[config.mk]
export PLATFORM = asap7
export DESIGN_NAME = nibble_serial_subtractor
export DESIGN_NICKNAME = d
export VERILOG_FILES = /design/src/rtl/nibble_serial_subtractor.sv
export SDC_FILE = /design/constraint.sdc
export NUM_CORES = 1
export LEC_CHECK = 0
export BUFFER_PORTS_ARGS = -buffer_cell BUFx2_ASAP7_75t_R
export CAP_MARGIN = 20
export CORE_MARGIN = 1
export CORE_UTILIZATION = 47
export CORNER = TC
export DETAILED_ROUTE_END_ITERATION = 10
export PLACE_DENSITY = 0.7
export SYNTH_ARGS = -nofsm -noshare
export SYNTH_HDL_FRONTEND = slang
export SYNTH_SLANG_ARGS = --single-unit
[constraint.sdc]
# times in ps, capacitances in fF
create_clock -name clk -period 430 [get_ports clk]
set_clock_uncertainty 20 [all_clocks]
set_input_delay 64.5 -clock clk [delete_from_list [all_inputs] [get_ports clk]]
set_output_delay 64.5 -clock clk [all_outputs]
set_load 5 [all_outputs]
[src/rtl/nibble_serial_subtractor.sv]
// Serial two's-complement subtractor: D = A - B - Bin, one 4-bit nibble per clock
// through a single A + ~B + carry slice, with a start/busy/done handshake.
module nibble_serial_subtractor #(
  parameter int WIDTH = 16  // multiple of 4, >= 8
) (
  input  logic             clk,
  input  logic             rst_n,
  input  logic             start,
  input  logic [WIDTH-1:0] A,
  input  logic [WIDTH-1:0] B,
  input  logic             Bin,
  output logic             busy,
  output logic             done,
  output logic [WIDTH-1:0] D,
  output logic             Bout,
  output logic             V
);

  localparam int NIB = WIDTH / 4;
  localparam int CW  = (NIB > 1) ? $clog2(NIB) : 1;

  typedef enum logic [1:0] {S_IDLE, S_RUN, S_DONE} state_t;

  // Handshake: start is accepted on a rising edge only while in IDLE or DONE;
  // busy is high exactly in RUN, done pulses for the single DONE cycle, and
  // D/Bout/V stay stable from done until the next accepted start.
  state_t           state_q;
  logic [WIDTH-1:0] a_q, b_q, d_q;
  logic [CW-1:0]    cnt_q;
  logic             carry_q, busy_q, done_q, bout_q, v_q;

  logic [CW+1:0]    nib_sel;
  logic [3:0]       a_nib, b_nib;
  logic [4:0]       sum_d;
  logic             last_nib;

  always_comb begin
    nib_sel  = {cnt_q, 2'b00};
    a_nib    = a_q[nib_sel +: 4];
    b_nib    = b_q[nib_sel +: 4];
    sum_d    = {1'b0, a_nib} + {1'b0, ~b_nib} + {4'b0000, carry_q};
    last_nib = (cnt_q == CW'(NIB - 1));
  end

  always_ff @(posedge clk or negedge rst_n) begin
    if (!rst_n) begin
      state_q <= S_IDLE;
      a_q     <= '0;
      b_q     <= '0;
      d_q     <= '0;
      cnt_q   <= '0;
      carry_q <= 1'b0;
      busy_q  <= 1'b0;
      done_q  <= 1'b0;
      bout_q  <= 1'b0;
      v_q     <= 1'b0;
    end else begin
      case (state_q)
        S_IDLE, S_DONE: begin
          done_q <= 1'b0;
          if (start) begin
            state_q <= S_RUN;
            busy_q  <= 1'b1;
            a_q     <= A;
            b_q     <= B;
            carry_q <= ~Bin;  // borrow-in expressed as an inverted carry-in
            cnt_q   <= '0;
            d_q     <= '0;
            bout_q  <= 1'b0;
            v_q     <= 1'b0;
          end else begin
            state_q <= S_IDLE;
            busy_q  <= 1'b0;
          end
        end
        S_RUN: begin
          d_q[nib_sel +: 4] <= sum_d[3:0];
          carry_q           <= sum_d[4];
          cnt_q             <= cnt_q + CW'(1);
          if (last_nib) begin
            state_q <= S_DONE;
            busy_q  <= 1'b0;
            done_q  <= 1'b1;
            bout_q  <= ~sum_d[4];
            // sum_d[3] is the result MSB being written on this same edge
            v_q     <= (a_q[WIDTH-1] ^ b_q[WIDTH-1]) & (sum_d[3] ^ a_q[WIDTH-1]);
          end
        end
        default: begin
          state_q <= S_IDLE;
          busy_q  <= 1'b0;
          done_q  <= 1'b0;
        end
      endcase
    end
  end

  assign busy = busy_q;
  assign done = done_q;
  assign D    = d_q;
  assign Bout = bout_q;
  assign V    = v_q;

endmodule

==> Yosys cells after proc, flatten, opt, wreduce, memory -nomap -nowiden <==
Cells that the tools add are included.
{ "totals": {"reg_bits": 57, "in_bits": 36, "rom_bits": 0, "ram_bits": 0, "mem_count": 0, "wordCells": 55, "latchBits": 0} }
{ "op_classes": {"n_eq_ne": 5, "bitwise_logic": 6, "div_mod_pow": 0, "n_lt_le_gt_ge": 0, "reduce_logical": 6, "mux": 20, "shifts": 4, "n_addsub": 4, "n_mul": 0} }
{ "op_table": {"columns": ["operator", "n"], "rows": [
  ["$pmux W16 S2", 1],
  ["$shiftx A16 B5 Y4", 2],
  ["$bwmux W16", 1],
  ["$mux W16", 1],
  ["$shift A4 B6 Y16 const A", 1],
  ["$shiftx A4 B6 Y16", 1],
  ["$mux W1", 9],
  ["$pmux W1 S2", 4],
  ["$pmux W2 S2", 2],
  ["$neg A4 Y6", 1],
  ["$add A4 B4 Y5", 1],
  ["$add A5 B1 Y5", 1],
  ["$eq A2 B2 Y1 const B", 2],
  ["$mux W2", 2],
  ["$ne A2 B2 Y1 const B", 2],
  ["$not A4 Y4", 1],
  ["$reduce_and A2 Y1", 2],
  ["$reduce_and A3 Y1", 1],
  ["$add A2 B1 Y2 const B", 1],
  ["$eq A2 B1 Y1 const B", 1],
  ["$logic_not A2 Y1", 1],
  ["$not A1 Y1", 2],
  ["$reduce_bool A2 Y1", 1],
  ["$reduce_or A2 Y1", 1],
  ["other kinds (2)", 3]
]} }

==> Depth between registers and ports, before layout <==
Gate-level depths: netlist (run 1).
{ "logic_depth": {"depth_word": 8, "depth_mapped": 12, "mapped_depth_nobuf": 10} }

==> Worst setup path after synthesis (run 1) <==
Ideal clock, no wire load.
{ "synth_timing": {"path_kind": "register to register", "from": "register cnt_q[0]", "to": "register d_q[1] (netlist: D[1])", "t_arrival_ps": 364.9, "synth_period_minus_slack_ps": 410.6, "setup_slack_ps": 19.4, "stages_incl_launch_ff": 10, "n_path_buf": 2, "cell_sequence": "DFFASRHQNx1 -> BUFx12f -> BUFx3 -> NAND2x1 -> OA211x2 -> AO21x1 -> FAx1 -> INVx1 -> FAx1 -> OAI21x1"} }
{ "synth_via": {"elab_chain_cells": 7, "elab_cells_between_ends": 10} }
{ "synth_lines": {"columns": ["element", "line", "text"], "rows": [
  ["start, declared", "29", "logic [CW-1:0] cnt_q;"],
  ["start signal, assigned", "79", "cnt_q <= cnt_q + CW'(1);"],
  ["$shiftx A16 B5 Y4", "40", "b_nib = b_q[nib_sel +: 4];"],
  ["$not A4 Y4", "41", "sum_d = {1'b0, a_nib} + {1'b0, ~b_nib} + {4'b0000, carry_q};"],
  ["$add A4 B4 Y5", "41", null],
  ["$add A5 B1 Y5", "41", null],
  ["$shiftx A4 B6 Y16", "77", "d_q[nib_sel +: 4] <= sum_d[3:0];"],
  ["$bwmux W16 *", "77", null],
  ["$pmux W16 S2 *", "58", "case (state_q)"],
  ["end signal, assigned by index", "77", null],
  ["end, declared", "28", "logic [WIDTH-1:0] a_q, b_q, d_q;"]
]} }
Every way passes the cells marked *; elsewhere a longest branch is shown, timed or not.
A chain may end at the register's enable or synchronous reset.

==> Final worst setup path (run 1) <==
{ "layout_timing": {"from": "register cnt_q[0]", "to": "register d_q[5] (netlist: D[5])"} }
Same word-level chain as after synthesis.

==> results of run 1 <==
## logic make-up after synthesis
group,Yosys count,share of synthesized area
XOR/XNOR,3,0.0115
adder cells (fa/ha/maj),4,0.0161
AO/OA/AOI/OAI,82,0.203
other,1,0.00105
flip-flops,55,0.499
buffers and inverters,62,0.0883
AND/OR/NAND/NOR,85,0.181
## area by class of cell
class | count | area, µm²
multi-input cells | 174 | 17.2
clock buffers | 6 | 0.437
flip-flops and latches | 55 | 20.8
fillers | 494 | 35.4
repair buffers | 81 | 6.04
inverters | 45 | 1.97
well taps | 68 | 1.98
tie cells | 55 | 2.41
## flip-flops by register name, indices dropped and copies added (netlist names)
register and cells:
b_q 16, cnt_q 2, busy 1, a_q 16, Bout 1, V 1, carry_q 1, state_q 1
D 16
## worst max path at each step
stage          endpoint  slack [ps]  depth (start not counted)
2_1_floorplan      D[1]          19                          9
3_3_place_gp       D[9]          30                          8
3_5_place_dp       D[5]          24                          8
4_1_cts            D[5]          14                          8
5_1_grt            D[5]         0.7                          8
6_report           D[5]          15                          8
## where the power goes
part | total [µW] | switching (µW) | internal [µW] | leakage (µW)
clock | 56.9 | 42.5 | 14.3 | 0.000409
sequential | 279 | 42.7 | 236 | 0.00913
combinational | 589 | 330 | 259 | 0.0214
## routing by layer
layer / wire length [µm] / vias to the layer above / GRT usage
M7: 0 / - / 0
M6: 0 / 0 / 0
M5: 28 / 0 / 0.0233
M4: 60 / 30 / 0.0255
M3: 373 / 160 / 0.148
M2: 314 / 1558 / 0.171
M1: - / 1141 / -
## per-stage QoR
step                setup slack, ps   util  cell area, µm²
global placement               30.0  0.570            49.2
finish                         14.6  0.590            50.9
floorplan                      19.4      -            44.1
CTS                            14.1  0.590            50.9
global route                  0.685  0.590            50.9
detailed placement             24.0  0.570            49.2
## critical path, delay by kind of cell (launching register included)
family	cells	cell delay, ps
buffers and inverters	2	51
adders and majority gates	2	150
AOI/OAI and AO/OA	3	97
DFF	1	67
and+or+nand+nor	1	10
## repair_timing
action                                 in CTS  in global routing
setup buffers                               0                  0
hold buffers                               17                  0
endpoints found under the hold margin      17                  0
## layout by cell type, fill, tap and decap left out, types with 10 or more instances in the layout
master / Yosys / final
TIEHIx1: 1 / 55
NAND2x1: 20 / 20
INVx1: 45 / 45
AND3x1: 19 / 19
OAI21x1: 10 / 10
OA211x2: 15 / 15
OR3x1: 13 / 13
NOR2x1: 23 / 23
DFFASRHQNx1: 55 / 55
BUFx2: 12 / 78
AO21x1: 41 / 41
==> results.toml, run 1 <==
[yosys]
syn_area_um2 = 41.8
synth_commonest_cells = "DFFASRHQNx1, INVx1, AO21x1"
synthFlopType = "DFFASRHQNx1"
synth_seq_cells = 55
synth_top_area_share = 0.499
synth.most_common_cell = "DFFASRHQNx1"
synthTopCellsByArea = "DFFASRHQNx1, AO21x1, NOR2x1"
synth_area_per_cell_um2 = 0.143
yosysTopAreaCell = "DFFASRHQNx1"
async_flop_share = 1.00
yosysSeqAreaShare = 0.499
ys_warn_count = 1
synth.distinct_cells = 27
syn_inst = 292

[status]
status = "completed"

[worst_hold_path]
holdPathStages = 3
holdPathEnd = "a_q[14]"
min_from = "A[14]"
holdCritPathClass = "input port to flop"

[critical_path]
rr_startpoint = "cnt_q[0]"
path_cells = "BUFx3 -> NAND2x1 -> OA211x2 -> AO21x1 -> FAx1 -> INVx1 -> FAx1 -> OAI21x1"
worstPathMaxFanout = 11
path_class = "flop to flop"
worstPathRequired_ps = 447
crit_arrival_ps = 432
ff2ff_path_depth = 8
endpoint_kind = "flop"
crit_path_max_incr_delay_ps = 119
critPathLaunch = "cnt_q[0]"
rrSetupSlack_ps = 15
start_kind = "flop"
critPathMostFrequentCell = "FAx1"
r2r-end = "D[5]"
slowest_stage = "FAx1"

[clock_network]
clk_path_buf_depth = 2
cts_tree = "done"
cts_sinks = 55
cts_root_buf = "BUFx2"
htree_levels = 2
cts_resized = 0
cts_inserted_buffers = 5
path_clk_slew_ps = 45
clk_latency_ps = 58

[timing]
period_minus_slack_ps = 415
relSlewSlack = 0.241
tns_ps = 0
worst_pin_slew_ps = 243
fmaxAchievable_mhz = 2410
hold_ws_ps = 10.8
drv_slew = 0
grt_setup_unrepaired = "false"
setup_viol = 0
fin_crit_sh = 0.966
hold_viol = 0

[final_layout]
synthToLayoutAreaGrowth_pct = 21.8
layout.nets = 455
drive_above_1_share = 0.303
num_antenna_cells = 0
finalNonFillerCells = 484

[floorplanning]
die-area_um2 = 131
ioPinCount = 56
initial_utilization = 0.484
die_h_um = 11.4
fp.dieW_um = 11.4
std_cell_rows = 34
core_area_um2 = 86.3

[detailed_routing]
drt_pass1_iterations = 4
drtIter0Drc = 61
via_per_inst = 5.97
drtAntennaViolNets = 0
post_drt_wl_per_cell_um = 1.60
drt_wl_total_um = 776
vias = 2889
drc = 0

[pwr]
leakage_uw = 0.0310
power_uw = 925
irDropWorstVdd_uv = 4580
p_per_area_nw_per_um2 = 18200

[placement]
io_buffers = 55
dp_hpwl_um = 595
gp_congestion = 0.557
placed_cells_incl_taps = 461

[global_routing]
track_usage = 0.0750
grt_pass1_vias = 2765
overflow = 0
grt_max_degree = 56
grt_pass1_wl_um = 1300

[job]
maxCapViolCount = 0
Power figures use the tool's default switching activity.
==> run 2, diff against run 1 <==
Clock period 430 ps to 460 ps, I/O delays scaled along.
==> run 2 against run 1 <==
Effect of this change: die area is the same; core utilization shrank 0.73 points; largest power group unchanged; sequential power shrank 5%; routed wire length shrank 1.3%; largest cell class unchanged; non-clock buffer count shrank 8; worst setup slack gained 14 ps; fmax shrank 3.6%; worst hold slack lost 7.1 ps; cell count shrank 1.7%.
==> results.toml, run 2 (synthesis gave the netlist of run 1 again) <==
[clock_network]
cts_hold_buf = 0
path_clk_slew_ps = 43
clk_latency_ps = 58
cts_root_buf = "BUFx2"
cts_setup_buffers = 0
cts_resized = 0
cts_tree = "done"
cts_sinks = 55
cts_inserted_buffers = 5
clk_path_buf_depth = 2
htree_levels = 2

[final_layout]
layout.nets = 447
synthToLayoutAreaGrowth_pct = 20.3
drive_above_1_share = 0.289
layout.cells.most_common = "BUFx2"
num_antenna_cells = 0
nFillCells = 473
layout_common_cells = "BUFx2, DFFASRHQNx1, TIEHIx1"

[timing]
drv_slew = 0
setup_viol = 0
worst_pin_slew_ps = 239
fin_crit_sh = 0.937
hold_ws_ps = 3.70
grt_setup_unrepaired = "false"
hold_viol = 0
relSlewSlack = 0.252
fmaxAchievable_mhz = 2320
tns_ps = 0
period_minus_slack_ps = 431

[critical_path]
ff2ff_path_depth = 7
path_cells = "BUFx3 -> NAND2x1 -> OA211x2 -> NOR2x1 -> INVx1 -> FAx1 -> OAI21x1"
worstPathMaxFanout = 16
rrSetupSlack_ps = 29
r2r-end = "D[9]"
endpoint_kind = "flop"
slowest_stage = "FAx1"
crit_path_max_incr_delay_ps = 122
rr_startpoint = "cnt_q[0]"
start_kind = "flop"
crit_arrival_ps = 448
path_class = "flop to flop"
worstPathRequired_ps = 477

[detailed_routing]
via_per_inst = 6.04
drc = 0
drt_wl_total_um = 766
vias = 2873
drt_pass1_iterations = 4
post_drt_wl_per_cell_um = 1.61
drtAntennaViolNets = 0
drtIter0Drc = 74

[floorplanning]
die_h_um = 11.4
ioPinCount = 56
initial_utilization = 0.484
std_cell_rows = 34
fp.dieW_um = 11.4
die-area_um2 = 131
core_area_um2 = 86.3

[worst_hold_path]
holdPathStages = 2
holdPathEnd = "b_q[12]"
min_from = "B[12]"
holdCritPathClass = "input port to flop"

[global_routing]
overflow = 0
grt_pass1_vias = 2535
grt_pass1_wl_um = 1220
grt_max_degree = 56
track_usage = 0.0709

[status]
status = "completed"

[pwr]
clkPwrFrac = 0.062
intPower_uw = 466
seq_power_share = 0.311
leakage_uw = 0.0303
irDropWorstVdd_uv = 4830
comb_power_share = 0.626
p_per_area_nw_per_um2 = 17000
switching_power_uw = 389
p_sw_frac = 0.455

[placement]
io_buffers = 55
dp_hpwl_um = 584
gp_congestion = 0.561

[job]
maxCapViolCount = 0
-- run 2: cell types whose count changed in the layout (fill, tap and decap cells not counted) --
cell / before / now
BUFx2: 78 / 73
BUFx3: 9 / 6
-- run 2: stage by stage --
stage               total power (µW)  setup slack (ps)  area, µm²  instances  utilization
floorplan                        744              49.4       44.1        346            -
global placement                 800              44.4       48.9        458        0.567
detailed placement               805              36.8       48.9        458        0.567
CTS                              856              28.6       49.4        464        0.572
global route                     888              12.2       50.2        476        0.582
finish                           854              29.1       50.2        476        0.582
-- run 2: how the worst max path moves through the flow --
| stage | end | startpoint |
|---|---|---|
| final | D[9] | cnt_q[0] |
| after global routing | D[1] | cnt_q[0] |
| after CTS | D[9] | cnt_q[0] |
| after detailed placement | D[9] | cnt_q[0] |
| after global placement | D[5] | cnt_q[0] |
| after floorplan | D[1] | cnt_q[0] |
-- run 2: power by group through the flow --
stage	sequential, µW	combinational, µW	clock, µW
floorplan	259	485	0
global placement	271	529	0
detailed placement	272	534	0
CTS	266	535	54.7
global route	270	560	57.7
finish	266	535	53.4
-- run 2: per-layer routing --
layer	up-vias	wire length (µm)	share of wire	global-route usage
M7	-	0	0	0
M6	0	0	0	0
M5	0	32	0.042	0.0258
M4	29	50	0.065	0.0216
M3	141	361	0.47	0.128
M2	1578	321	0.42	0.176
M1	1125	-	-	-
-- run 2: worst max-delay path: cells and delay by family (launching register included) --
kind,cells,cell delay (ps)
buffers and inverters,2,65
flip-flops,1,104
adder cells (fa/ha/maj),1,122
AND/OR/NAND/NOR,2,28
AO/OA/AOI/OAI,2,70
-- run 2: layout make-up --
type	count	area [µm²]	area share
timing repair buffer	73	5.41	0.108
inverter	45	1.97	0.0392
tap	68	1.98	0.0395
sequential	55	20.8	0.415
multi-input combinational	174	17.2	0.342
clock buffer	6	0.437	0.00871
tie	55	2.41	0.0479
==> run 3, diff against run 2 <==
Settings changed: ABC_AREA set to 1.
==> run 3 against run 2 <==
Effect of this change: cell count grew 2.7%; clock power grew 31%; synthesized area grew 0.38%; via count grew 1.3%; synthesized cell count grew 0.34%; fmax grew 6.1%; largest power group unchanged.
==> results.toml, run 3 <==
[critical_path]
worstPathMaxFanout = 14
worstPathRequired_ps = 482
r2r-end = "V"
crit_arrival_ps = 428
path_class = "flop to flop"
critPathLaunch = "cnt_q[0]"
rrSetupSlack_ps = 54
endpoint_kind = "flop"
ff2ff_path_depth = 11
rr_startpoint = "cnt_q[0]"
start_kind = "flop"

[timing]
tns_ps = 0
setup_viol = 0
hold_viol = 0
fin_ws_ps = 53.9
hold_ws_ps = 4.73
relSlewSlack = 0.265
fmaxAchievable_mhz = 2460
worst_pin_slew_ps = 235
grt_setup_unrepaired = "false"
drv_slew = 0
fin_crit_sh = 0.883
period_minus_slack_ps = 406

[yosys]
synth_seq_cells = 55
synth_commonest_cells = "DFFASRHQNx1, INVx1, NOR2x1"
yosysTopAreaCell = "DFFASRHQNx1"
synth_comb_area_leader = "compound AO/OA/AOI/OAI gates"
synth_top_area_share = 0.497
synthTopCellsByArea = "DFFASRHQNx1, NOR2x1, AO21x1"
ys_warn_count = 1
synth-xor-area-share = 0.0118
synthAdderAreaFrac = 0.00974
synth.most_common_cell = "DFFASRHQNx1"
yosysSeqAreaShare = 0.497
synth.distinct_cells = 33
async_flop_share = 1.00
synth_compound_area_frac = 0.196
synth_area_per_cell_um2 = 0.143
synth-simple-area-share = 0.195
synthFlopType = "DFFASRHQNx1"
syn_area_um2 = 41.9
syn_inst = 293

[global_routing]
grt_pass1_vias = 2654
overflow = 0
track_usage = 0.0742
grt_pass1_wl_um = 1280
grt_max_degree = 56

[clock_network]
htree_levels = 2
clk_path_buf_depth = 2
cts_setup_buffers = 0
cts_inserted_buffers = 5
cts_root_buf = "BUFx2"
clk_latency_ps = 59
path_clk_slew_ps = 47
cts_sinks = 55
cts_tree = "done"

[floorplanning]
initial_utilization = 0.486
fp.dieW_um = 11.4
core_area_um2 = 86.3
std_cell_rows = 34
die-area_um2 = 131
ioPinCount = 56
die_h_um = 11.4

[placement]
placed_cells_incl_taps = 462
io_buffers = 55
dp_hpwl_um = 602
gp_congestion = 0.555
place_ws_ps = 58.2

[detailed_routing]
via_per_inst = 5.95
post_drt_wl_per_cell_um = 1.61
drtAntennaViolNets = 0
drt_wl_total_um = 789
drc = 0
drt_pass1_iterations = 4
vias = 2911
drtIter0Drc = 37

[job]
maxCapViolCount = 0

[pwr]
power_uw = 870
leakage_uw = 0.0311
p_per_area_nw_per_um2 = 16900
irDropWorstVdd_uv = 3950

[worst_hold_path]
min_from = "B[7]"
holdPathEnd = "b_q[7]"
holdPathStages = 2
holdCritPathClass = "input port to flop"

[final_layout]
finalNonFillerCells = 489
num_antenna_cells = 0
synthToLayoutAreaGrowth_pct = 22.8
layout_common_cells = "BUFx2, DFFASRHQNx1, TIEHIx1"
drive_above_1_share = 0.271
layout.nets = 458
layout.cells.most_common = "BUFx2"

[status]
status = "completed"
-- run 3: cell types whose count changed after synthesis, sizes merged, moves of 7 or more --
cell	before	now
NOR2	25	47
OA211	15	1
OR3	13	2
AO32	1	8
INV	45	52
OA21	8	1
-- run 3: cells by family (layout without fill, tap and decap cells) --
kind of cell | after synthesis | in the layout
flip-flops | 55 | 55
XOR/XNOR | 3 | 3
other | 1 | 55
buffers and inverters | 64 | 138
AND/OR/NAND/NOR | 90 | 90
AO/OA/AOI/OAI | 78 | 78
adder cells (fa/ha/maj) | 2 | 2
-- run 3: worst max-delay path, cell delays in order (launching register included) --
cell	delay (ps)
DFFASRHQNx1	90
BUFx3	50
AND2x4	33
INVx1	11
OA211x2	34
FAx1	21
INVx1	23
AOI21x1	19
OAI21x1	14
XOR2x2	38
AND2x4	24
OAI21x1	11
-- run 3: worst max-delay path by stage --
| stage | end | slack [ps] |
|---|---|---|
| after detailed placement | V | 58 |
| after CTS | D[10] | 51 |
| final | V | 54 |
| after global placement | V | 66 |
| after floorplan | D[10] | 89 |
| after global routing | V | 41 |
-- run 3: area by class of cell --
type	instances	area, µm²
tap	68	1.98
inverter	52	2.42
sequential	55	20.8
tie	55	2.41
clock buffer	8	0.787
timing repair buffer	78	5.74
fill	490	34.8
multi-input combinational	173	17.3
-- run 3: metal layers --
metal / global-route usage / routed length [µm] / up-vias
M3: 0.142 / 375 / 168
M1: - / - / 1130
M2: 0.178 / 308 / 1579
M6: 0 / 0 / 0
M7: 0 / 0 / -
M5: 0.0233 / 29 / 0
M4: 0.0210 / 75 / 34
-- run 3: per-stage QoR --
stage               utilization  instance area (µm²)
finish                    0.597                 51.5
global route              0.597                 51.5
CTS                       0.581                 50.1
detailed placement        0.572                 49.3
global placement          0.572                 49.3
floorplan                     -                 44.3
-- run 3: what timing repair did --
item | CTS | global route
hold buffers | 0 | 19
endpoints found under the hold margin | 0 | 19
setup endpoints to repair | 0 | 0
resized for setup | 0 | 0
-- run 3: power breakdown --
part           switching (µW)  internal [µW]
Clock                    42.2           27.8
Combinational             320            218
Sequential               40.8            221
Total                     403            467
